File: src/rtl/button_pkg.sv
`default_nettype none
// ============================================================================
// Module   : button_pkg
// Brief    : Shared types and constants for the push-button conditioning path.
// Revision : 1.0
// ============================================================================
package button_pkg;

    typedef enum logic [1:0] {
        IDLE         = 2'd0,
        PRESS_WAIT   = 2'd1,
        PRESSED      = 2'd2,
        RELEASE_WAIT = 2'd3
    } dbnc_state_t;

    localparam int MODE_BTN_IDX = 4;

endpackage
`default_nettype wire

File: src/rtl/debounce_channel.sv
`default_nettype none
// ============================================================================
// Module   : debounce_channel
// Brief    : One button: 2-flop synchronizer, debounce FSM, level/press/release.
// Revision : 1.0
// ============================================================================
module debounce_channel
    import button_pkg::*;
#(
    parameter int DEBOUNCE_CYCLES = 100000
) (
    input  logic clk,
    input  logic rst,
    input  logic i_btn_raw,
    output logic o_level,
    output logic o_press,
    output logic o_release
);

    localparam int CNT_W = (DEBOUNCE_CYCLES > 1) ? $clog2(DEBOUNCE_CYCLES) : 1;
    localparam logic [CNT_W-1:0] c_cnt_max = CNT_W'(DEBOUNCE_CYCLES - 1);

    logic             r_sync1;
    logic             r_sync2;
    dbnc_state_t      r_state;
    logic [CNT_W-1:0] r_cnt;
    logic             r_level;
    logic             r_press;
    logic             r_release;

    always_ff @(posedge clk) begin
        if (!rst) begin
            r_sync1   <= 1'b0;
            r_sync2   <= 1'b0;
            r_state   <= IDLE;
            r_cnt     <= '0;
            r_level   <= 1'b0;
            r_press   <= 1'b0;
            r_release <= 1'b0;
        end else begin
            r_sync1   <= i_btn_raw;
            r_sync2   <= r_sync1;
            // Pulses are single-cycle: cleared every cycle unless re-set below.
            r_press   <= 1'b0;
            r_release <= 1'b0;
            case (r_state)
                IDLE: begin
                    if (r_sync2) begin
                        r_state <= PRESS_WAIT;
                        r_cnt   <= '0;
                    end
                end
                PRESS_WAIT: begin
                    if (!r_sync2) begin
                        r_state <= IDLE;
                    end else if (r_cnt == c_cnt_max) begin
                        r_state <= PRESSED;
                        r_level <= 1'b1;
                        r_press <= 1'b1;
                    end else begin
                        r_cnt <= r_cnt + CNT_W'(1);
                    end
                end
                PRESSED: begin
                    if (!r_sync2) begin
                        r_state <= RELEASE_WAIT;
                        r_cnt   <= '0;
                    end
                end
                RELEASE_WAIT: begin
                    if (r_sync2) begin
                        r_state <= PRESSED;
                    end else if (r_cnt == c_cnt_max) begin
                        r_state   <= IDLE;
                        r_level   <= 1'b0;
                        r_release <= 1'b1;
                    end else begin
                        r_cnt <= r_cnt + CNT_W'(1);
                    end
                end
                default: r_state <= IDLE;
            endcase
        end
    end

    assign o_level   = r_level;
    assign o_press   = r_press;
    assign o_release = r_release;

endmodule
`default_nettype wire

File: src/rtl/button_conditioner.sv
`default_nettype none
// ============================================================================
// Module   : button_conditioner
// Brief    : Front-panel button conditioning; one independent debouncer per bit.
// Revision : 1.0
// ============================================================================
module button_conditioner
    import button_pkg::*;
#(
    parameter int N_BUTTONS       = 5,
    parameter int DEBOUNCE_CYCLES = 100000
) (
    input  logic                 clk,
    input  logic                 rst,
    input  logic [N_BUTTONS-1:0] btn_raw,
    output logic [N_BUTTONS-1:0] btn_level,
    output logic [N_BUTTONS-1:0] btn_press,
    output logic [N_BUTTONS-1:0] btn_release
);

    for (genvar g = 0; g < N_BUTTONS; g++) begin : g_chan
        debounce_channel #(
            .DEBOUNCE_CYCLES(DEBOUNCE_CYCLES)
        ) u_chan (
            .clk      (clk),
            .rst      (rst),
            .i_btn_raw(btn_raw[g]),
            .o_level  (btn_level[g]),
            .o_press  (btn_press[g]),
            .o_release(btn_release[g])
        );
    end

endmodule
`default_nettype wire

File: config.mk
export PLATFORM = ihp-sg13g2
export DESIGN_NAME = button_conditioner
export DESIGN_NICKNAME = d
export VERILOG_FILES = /design/src/rtl/button_pkg.sv /design/src/rtl/debounce_channel.sv /design/src/rtl/button_conditioner.sv
export SDC_FILE = /design/constraint.sdc
export NUM_CORES = 1
export LEC_CHECK = 0
export BUFFER_PORTS_ARGS = -buffer_cell sg13g2_buf_1
export CAP_MARGIN = 0
export CORE_MARGIN = 20
export CORE_UTILIZATION = 56
export DETAILED_ROUTE_END_ITERATION = 8
export PLACE_DENSITY_LB_ADDON = 0.2
export SLEW_MARGIN = 25
export SYNTH_ARGS = -nofsm -noshare
export SYNTH_HDL_FRONTEND = slang
export SYNTH_HIERARCHICAL = 1
export SYNTH_SLANG_ARGS = --single-unit
File: constraint.sdc
create_clock -name clk -period 1.2 [get_ports clk]
set_input_delay 0.12 -clock clk [delete_from_list [all_inputs] [get_ports clk]]
set_output_delay 0.12 -clock clk [all_outputs]
set_load 0.01 [all_outputs]
* After elaboration in Yosys (flattened, before gate mapping) *
Index checks and enable logic that the tools add are counted.

operators by class
  $add $sub $neg = 5
  multiply operators = 0
  divide/modulo/power cells = 0
  magnitude comparators = 0
  equality and inequality tests = 60
  shift operators = 0
  muxes and demuxes = 95
  bitwise gates (word level) = 6
  reductions and logical operators = 35

operators by type and width
  operator                 count
  $mux W17                 25
  $pmux W17 S4             5
  $add A17 B1 Y17 const B  5
  $eq A17 B17 Y1 const B   5
  $mux W2                  30
  $ne A2 B1 Y1 const B     20
  $pmux W2 S4              5
  $reduce_and A4 Y1        10
  $mux W1                  25
  $reduce_and A5 Y1        5
  $eq A2 B2 Y1 const B     10
  $ne A2 B2 Y1 const B     10
  $ne A3 B1 Y1 const B     5
  $ne A3 B3 Y1 const B     5
  $reduce_and A3 Y1        5
  $reduce_or A3 Y1         5
  $eq A2 B1 Y1 const B     5
  $logic_not A2 Y1         5
  $pmux W1 S2              5
  $reduce_bool A2 Y1       5
  $not A1 Y1               6

storage, ports and cells
  bits in registers = 120
  bits in latches = 0
  bits in writable memories = 0
  bits in read-only memories = 0
  input port bits = 7
  output and inout port bits = 15
  logic and storage cells = 236
  memories kept = 0

* Logic depth before layout (Yosys ltp) *
Gate-level depths: netlist (run 1).

  depth in word-level cells = 4
  gate-level depth with buffers = 7
  mapped depth without buffers = 6

* Modules after synthesis *
The synthesis (run 1) kept the hierarchy.

modules (own cells, without submodules)
  module                                    instances  cells each  area an instance (sq um)  sequential area each (sq um)
  debounce_channel at g_chan[0].u_chan ...  3          175         2612.7                    1175.7
  debounce_channel at g_chan[3].u_chan      1          154         2391.2                    1175.7
  debounce_channel at g_chan[4].u_chan      1          130         2244.4                    1175.7

* Worst setup path after synthesis (run 1) *
No wires, ideal clock.

  kind = register -> register
  start = register g_chan[0].u_chan.r_cnt[2]
  end = register g_chan[0].u_chan.r_press
  setup time = 0.127 ns
  arrival time = 1.049 ns
  required time = 1.073 ns
  slack = 0.024 ns
  stages on the path, launching flop included = 7
  buffers on the path = 1
  clock period less this slack = 1.176 ns
  cells stage by stage = dfrbpq_1 nand4_1 nor2_2 and4_1 buf_4 nand2_2 nor3_2

on the way
  word-level cells in the longest chain between the ends = 2

RTL lines
  what                      RTL line                text
  start: declaration        debounce_channel.sv:26  logic [CNT_W-1:0] r_cnt;
  start signal: assignment  debounce_channel.sv:61  r_cnt <= r_cnt + CNT_W'(1);
  start signal: assignment  debounce_channel.sv:78  r_cnt <= r_cnt + CNT_W'(1);
  $eq A17 B17 Y1            debounce_channel.sv:56  end else if (r_cnt == c_cnt_max) begin
  $mux W1                   debounce_channel.sv:56
  end signal: assignment    debounce_channel.sv:38  r_press <= 1'b0;
  end signal: assignment    debounce_channel.sv:44  r_press <= 1'b0;
  end signal: assignment    debounce_channel.sv:59  r_press <= 1'b1;
  end: declaration          debounce_channel.sv:28  logic r_press;

No other way between the ends.
A chain may end at the register's enable or synchronous reset.

* Worst setup path after layout (run 1) *
  start = register g_chan[4].u_chan.r_cnt[2]
  end = register g_chan[4].u_chan.r_cnt[7]

on the way
  word-level cells in the longest chain between the ends = 4
  elaborated cells on any way between the ends = 6
  those cells by class = 1 x add/sub; 1 x eq/ne; 4 x mux

RTL lines
  what                                               RTL line                                        text
  start: declaration                                 debounce_channel.sv:26
  start signal: assignment                           debounce_channel.sv:61
  start signal: assignment                           debounce_channel.sv:78
  $add A17 B1 Y17 or $eq A17 B17 Y1 (tied branches)  n/a
  $mux W17 *                                         debounce_channel.sv:56, debounce_channel.sv:73
  $mux W17, on equally long branches                 debounce_channel.sv:71, debounce_channel.sv:54
  $pmux W17 S4 *                                     debounce_channel.sv:46                          case (r_state)

Every way passes the cells marked *; elsewhere a longest branch is shown, timed or not. The select of a mux whose other input is x is not followed.

==> results of run 1 <==
-- per-stage QoR --
| stage | hold slack, ns | utilization (%) | cell area, µm² | setup slack, ns |
|---|---|---|---|---|
| after floorplan | 0.207 | - | 13300 | 0.0244 |
| after global placement | 0.251 | 67.1 | 14300 | -0.0221 |
| after detailed placement | 0.253 | 67.1 | 14300 | -0.118 |
| after CTS | 0.119 | 75.4 | 16100 | -0.0274 |
| after global routing | 0.156 | 78.9 | 16900 | -0.153 |
| final | 0.125 | 78.9 | 16900 | -0.0727 |
-- what timing repair did --
item,in CTS,in global routing
gates cloned,0,0
resized for setup,7,95
setup buffers,13,44
endpoints found under the hold margin,5,0
setup endpoints to repair,51,95
hold buffers,5,0
pin swaps,13,75
-- tightest hold or removal path: cells and delay by family --
kind	cells	cell delay (ns)
AND/OR/NAND/NOR	2	0.12
buffers and inverters	2	0.21
-- power breakdown --
part           switching, µW  internal, µW  total, µW
logic                    184          74.9        259
registers               15.5          5460       5480
clock network           1560          3960       5530
total                   1760          9500      11300
-- flip-flops by register name (all words and copies together) (netlist names) --
name,flops
g_chan.u_chan/o_level,5
g_chan.u_chan/o_press,5
g_chan.u_chan/o_release,5
g_chan.u_chan/r_cnt,85
g_chan.u_chan/r_state,10
g_chan.u_chan/r_sync1,5
g_chan.u_chan/r_sync2,5
-- worst max-delay path by stage --
stage               cells after the start                        end  slack, ns
global placement                        5  g_chan[0].u_chan/r_cnt[4]      -0.02
detailed placement                      5  g_chan[0].u_chan/r_cnt[3]      -0.12
finish                                  7  g_chan[4].u_chan/r_cnt[7]      -0.07
global route                            6  g_chan[4].u_chan/r_cnt[8]      -0.15
floorplan                               6   g_chan[0].u_chan/o_press       0.02
CTS                                     5  g_chan[0].u_chan/r_cnt[3]      -0.03
-- layout by cell type, fill, tap and decap left out, drive strengths merged, types with 21 or more instances in the layout --
cell,Yosys,routed
nor3,51,51
dfrbpq,120,120
nand2,57,57
a21oi,61,61
nor2,69,69
a221oi,21,21
nand4,66,66
tiehi,5,120
inv,57,65
and2,33,33
nand3,61,61
buf,34,285
o21ai,64,64
nor4,28,28
-- cell families (layout without fill, tap and decap cells) --
family,after synthesis,in the layout,synth area share [%]
multiplexers,2,2,0.291
XOR/XNOR,21,21,2.44
AO/OA/AOI/OAI,155,155,12.5
buffers and inverters,91,355,4.96
AND/OR/NAND/NOR,415,415,32.4
flip-flops,120,120,47.1
other,5,120,0.291
-- metal layers --
metal / vias to the layer above / GRT usage (%) / wire length [µm]
Metal1: 3679 / - / -
Metal2: 3276 / 24.1 / 13700
Metal3: 352 / 13.6 / 10500
Metal4: 8 / 0.0868 / 1630
Metal5: - / 0 / 66
-- area by class of cell --
cell class | count | area share (%)
Multi-Input combinational cell | 593 | 36.8
Tie cell | 120 | 5.16
Inverter | 57 | 1.84
Clock inverter | 8 | 0.258
Sequential cell | 120 | 35.0
Timing Repair Buffer | 241 | 12.0
Clock buffer | 49 | 8.91
==> run_results.csv, run 1 <==
group,metric,value,unit
global_routing,grt_pass1_wl,40100,µm
critical_path,critPathTopFamily,"simple AND/OR/NAND/NOR gates",
cells_and_area,finalNonFillerCells,1188,
sta,rsz0062_at_grt,"yes",
sta,setup_viol,33,
cells_and_area,nets,1189,
outcome,violations,"max-fanout violations, negative setup slack",
critical_path,regToRegSetupSlack,-0.07,ns
clock_network,clk_pin_slew,0.02,ns
critical_path,cp_max_fo,4,
placed_design,dp_hpwl,17600,µm
critical_path,crit_start,"g_chan[4].u_chan/r_cnt[2]",
critical_path,crit_type,"reg -> reg",
placed_design,place_inst,1070,
critical_path,arrival,1.51,ns
clock_network,clockBufferDepth,3,
sta,finClkSkew,0.00934,ns
floorplan,coreArea,0.0214,mm²
hold_path,hp-start,"rst",
route,first_pass_iters,4,
synth,synth_top_area_share,47.1,%
cells_and_area,seq_area,0.00591,mm²
sta,fanout_violations,1,
critical_path,reg2reg_depth,7,
synth,netlist_instances,809,
hold_path,hold_path_class,"in -> reg",
critical_path,critPathBufInv,1,
pwr,power.total,11300,µW
clock_network,cts_buffers,49,
sta,timing.final.ws_setup,-0.0727,ns
cells_and_area,drive_gt1_share,16.2,%
sta,fmax,0.786,GHz
sta,min_period,1.27,ns
clock_network,clockRootBuffer,"buf_8",
job,maxCapViolations,0,
sta,slew_viol_final,0,
global_routing,grt_max_degree,17,
placed_design,gp_congestion,0.490,
route,routedWlPerCell,21.8,µm
global_routing,grtUsageTotal,9.14,%
clock_network,clk_latency,0.37,ns
pwr,p_leak,0.398,µW
synth,ys_warn_count,8,
hold_path,hold_end,"g_chan[2].u_chan/r_cnt[2]",
route,ant_nets,0,
sta,hold_violations,0,
sta,tightestPinTransition,0.279,ns
critical_path,crit_required,1.44,ns
clock_network,cts_tree,"built",
synth,ys_seq_area_share,47.1,%
synth,synthTopCellsByCount,"dfrbpq_1, nand4_1, o21ai_1, nor2_1, nand3_1",
cells_and_area,multi_input_area,0.00620,mm²
hold_path,worstHoldPathCells,4,
global_routing,grt_pass1_vias,6777,
route,drt_iter0_markers,569,
pwr,p_per_area,668,mW/mm²
route,drc_errors,0,
global_routing,antenna_found_initial,0,
synth,ys_ff_latch,120,
cells_and_area,areaGrowthSynthToFinish,35.3,%
floorplan,num_rows,38,
placed_design,port_buffers,21,
floorplan,tapCellCount,0,
synth,syn_area,0.0125,mm²
floorplan,dieArea,0.0358,mm²
floorplan,dieWidth,189,µm
synth,post-synth-top-area-cell,"dfrbpq_1",
critical_path,rr_startpoint,"g_chan[4].u_chan/r_cnt[2]",
critical_path,crit_top_cell,"nand3_1",
route,routed_via_density,6.16,
floorplan,start_util,58.4,%
synth,synthTopCellsByArea,"dfrbpq_1, nand4_1, o21ai_1",
cells_and_area,fillCellCount,861,
critical_path,cpPeakStageDelay,0.22,ns
route,vias,7315,
sta,slew_headroom,88.9,%
critical_path,critPathSlowestCell,"and4_2",
floorplan,die_y,189,µm
clock_network,cts_sinks,120,
outcome,status,"finished with violations",
sta,finalCritPeriodShare,106,%
critical_path,endpoint_kind,"flop",
global_routing,overflow,0,
critical_path,timing.rr.end,"g_chan[4].u_chan/r_cnt[7]",
synth,synth.distinct_cells,38,
floorplan,io_pins,22,
cells_and_area,diodes,0,
clock_network,cts_max_level,5,
synth,ys.flop_type,"dfrbpq_1",
critical_path,cp-start-kind,"flop",
pwr,irDropWorstVdd,0.00994,V
synth,yosysMostFrequentCell,"dfrbpq_1",
synth,avgSynthCellArea,15.4,µm²
route,wl,25900,µm
sta,setup_tns,-0.730,ns
critical_path,crit_path_cell_trace,"and4_2 -> nand3_1 -> a21oi_2 -> buf_1 -> nand3_1 -> xor2_1 -> nor2_1",
No activity file was read; power rests on OpenSTA's default activity.
==> run 2, diff against run 1 <==
--- a/config.mk
+++ b/config.mk
@@ -5,11 +5,13 @@
 export SDC_FILE = /design/constraint.sdc
 export NUM_CORES = 1
 export LEC_CHECK = 0
+export ABC_AREA = 1
 export BUFFER_PORTS_ARGS = -buffer_cell sg13g2_buf_1
 export CAP_MARGIN = 0
 export CORE_MARGIN = 20
-export CORE_UTILIZATION = 56
+export CORE_UTILIZATION = 55
 export DETAILED_ROUTE_END_ITERATION = 8
+export GPL_TIMING_DRIVEN = 0
 export PLACE_DENSITY_LB_ADDON = 0.2
 export SLEW_MARGIN = 25
 export SYNTH_ARGS = -nofsm -noshare
==> run 2 against run 1 <==
  * Highest routed layer unchanged
  * Largest power group unchanged
  * Critical path type unchanged
  * Critical endpoint is now g_chan[2].u_chan/r_cnt[15]
  * Synthesized area fell by 9.3%
  * First-iteration DRC count rose by 5.8%
  * Setup slack got worse by 0.30 ns
  * The flow still finishes with violations (max-fanout violations, negative setup slack)
==> run_results.csv, run 2 <==
group,metric,value,unit
sta,fmax,0.634,GHz
sta,finalCritPeriodShare,131,%
route,first_pass_iters,5,
placed_design,place_inst,925,
critical_path,rr_startpoint,"g_chan[2].u_chan/r_cnt[0]",
clock_network,cts_max_level,5,
synth,synthTopCellsByCount,"inv_1, dfrbpq_1, a21oi_1, nor2_1, nand2_1",
critical_path,regToRegSetupSlack,-0.38,ns
cells_and_area,seq_area,0.00592,mm²
floorplan,io_pins,22,
route,routed_via_density,6.27,
critical_path,cp-start-kind,"flop",
outcome,violations,"max-fanout violations, negative setup slack",
cells_and_area,regMostFlops,"g_chan.u_chan/r_cnt",
synth,syn_area,0.0113,mm²
sta,hold_violations,0,
placed_design,port_buffers,21,
sta,tightestPinTransition,0.276,ns
synth,synthTopCellsByArea,"dfrbpq_1, a21oi_1, inv_1",
global_routing,grt_pass1_vias,6145,
critical_path,critPathSlowestCell,"dfrbpq_2",
cells_and_area,final_util,84.2,%
global_routing,grt_pass1_wl,39600,µm
route,drt_iter0_markers,602,
hold_path,hold_path_class,"in -> reg",
synth,ys_ff_latch,120,
cells_and_area,multi_input_area,0.00537,mm²
synth,yosysMostFrequentCell,"inv_1",
pwr,p_per_area,681,mW/mm²
cells_and_area,fillCellCount,602,
global_routing,grt_use_metal2,28.2,%
cells_and_area,layout_common_cells,"buf_1, tiehi, inv_1, dfrbpq_1, a21oi_2",
pwr,p_leak,0.359,µW
sta,rsz0062_at_grt,"yes",
clock_network,clockRootBuffer,"buf_8",
route,drc_errors,0,
floorplan,start_util,56.6,%
critical_path,reg2reg_depth,10,
global_routing,grt_max_degree,17,
clock_network,cts_sinks,120,
cells_and_area,diodes,0,
clock_network,clk_pin_slew,0.03,ns
global_routing,overflow,0,
sta,min_period,1.58,ns
synth,synth_top_area_share,52.0,%
outcome,status,"finished with violations",
synth,post-synth-top-area-cell,"dfrbpq_1",
clock_network,cts_buffers,49,
clock_network,clk_latency,0.37,ns
floorplan,dieArea,0.0337,mm²
global_routing,antenna_found_initial,0,
synth,avgSynthCellArea,14.9,µm²
placed_design,placed_area,0.0126,mm²
sta,fanout_violations,1,
global_routing,top_usage_layer,"Metal2",
sta,timing.final.ws_setup,-0.377,ns
floorplan,coreArea,0.0200,mm²
sta,setup_viol,89,
cells_and_area,areaGrowthSynthToFinish,48.9,%
pwr,power.total,11500,µW
sta,finClkSkew,0.0104,ns
sta,slew_headroom,89.0,%
route,wl,30300,µm
hold_path,hold_end,"g_chan[4].u_chan/r_cnt[16]",
pwr,irDropWorstVdd,0.0160,V
route,vias,7202,
route,routedWlPerCell,26.4,µm
synth,synth.distinct_cells,28,
cells_and_area,nets,1149,
clock_network,clockBufferDepth,3,
synth,netlist_instances,761,
critical_path,arrival,1.80,ns
clock_network,cts_tree,"built",
floorplan,die_y,183,µm
critical_path,crit_top_cell,"nor3_2",
synth,ys.flop_type,"dfrbpq_1",
synth,ys_warn_count,8,
global_routing,grtUsageTotal,10.0,%
job,maxCapViolations,0,
critical_path,endpoint_kind,"flop",
cells_and_area,largest_reg_flops,85,
placed_design,pre_cts_slack,-0.522,ns
sta,slew_viol_final,0,
cells_and_area,reg_top3,"g_chan.u_chan/r_cnt: 85 flops, g_chan.u_chan/r_state: 10 flops",
placed_design,dp_hpwl,14000,µm
placed_design,gp_congestion,0.466,
cells_and_area,drive_gt1_share,32.0,%
hold_path,hp-start,"rst",
floorplan,num_rows,37,
cells_and_area,final_cell_area,0.0169,mm²
critical_path,timing.rr.end,"g_chan[2].u_chan/r_cnt[15]",
critical_path,crit_type,"reg -> reg",
global_routing,metal4_usage,0.955,%
synth,ys_seq_area_share,52.0,%
hold_path,worstHoldPathCells,5,
critical_path,crit_required,1.43,ns
cells_and_area,layout_commonest_cell,"buf_1",
floorplan,dieWidth,183,µm
critical_path,cp_max_fo,4,
route,ant_nets,0,
global_routing,metal3_usage,12.9,%
cells_and_area,finalNonFillerCells,1149,
critical_path,crit_path_cell_trace,"nand2_2 -> nor3_2 -> nand4_1 -> nor3_2 -> nand3_1 -> nor3_2 -> nand2_1 -> nor2b_1 -> o21ai_1 -> nor2b_1",
floorplan,tapCellCount,0,
critical_path,cpPeakStageDelay,0.20,ns
## run 2: how the worst max path moves through the flow
stage                                         start                          to  slack, ns  depth (start not counted)
after global placement    g_chan[3].u_chan/r_cnt[1]  g_chan[3].u_chan/r_cnt[15]      -0.45                         10
after global routing      g_chan[2].u_chan/r_cnt[0]  g_chan[2].u_chan/r_cnt[15]      -0.45                         10
after detailed placement  g_chan[3].u_chan/r_cnt[1]  g_chan[3].u_chan/r_cnt[15]      -0.52                         10
final                     g_chan[2].u_chan/r_cnt[0]  g_chan[2].u_chan/r_cnt[15]      -0.38                         10
after CTS                 g_chan[3].u_chan/r_cnt[0]  g_chan[3].u_chan/r_cnt[15]      -0.25                         10
after floorplan           g_chan[3].u_chan/r_cnt[1]  g_chan[3].u_chan/r_cnt[16]      -0.21                         11
## run 2: where the power goes
part / internal (µW) / switching, µW
Sequential: 5450 / 8.90
Clock: 3970 / 1660
Combinational: 140 / 239
## run 2: stage by stage
stage | hold WS [ns] | TNS, ns
6_report | 0.213 | -14.40
5_1_grt | 0.222 | -21.80
3_5_place_dp | 0.246 | -26.78
3_3_place_gp | 0.244 | -16.53
4_1_cts | 0.169 | -6.48
2_1_floorplan | 0.199 | -2.07
## run 2: final cells by class
cell class	count	share of cell area [%]
Buffer	22	1.67
Clock buffer	50	8.97
Clock inverter	8	0.258
Inverter	127	4.40
Multi-Input combinational cell	487	31.9
Sequential cell	120	35.1
Tie cell	120	5.17
Timing Repair Buffer	215	12.5
## run 2: cell families after synthesis
| kind of cell | count (synthesis) | share of synthesized area (%) |
|---|---|---|
| buf+inv | 149 | 7.99 |
| flops | 120 | 52.0 |
| xor+xnor | 5 | 0.641 |
| simple gates | 346 | 27.7 |
| compound gates | 136 | 11.4 |
| other cells | 5 | 0.321 |
## run 2: critical path, delay by kind of cell, from the launching register on
kind	cells	cell delay, ns
simple gates	9	1.16
flops	1	0.20
compound gates	1	0.09
## run 2: repair_timing
| action | in CTS | in global routing |
|---|---|---|
| hold endpoints to repair | 5 | 0 |
| hold buffers | 5 | 0 |
| setup buffers | 141 | 81 |
| resized for setup | 143 | 145 |
| pin swaps | 77 | 96 |
| endpoints found under the setup margin | 93 | 106 |
## run 2: per-layer routing
| layer | vias up | wire (µm) |
|---|---|---|
| Metal5 | - | 9 |
| Metal4 | 5 | 4050 |
| Metal3 | 605 | 10500 |
| Metal2 | 3328 | 15800 |
| Metal1 | 3264 | - |
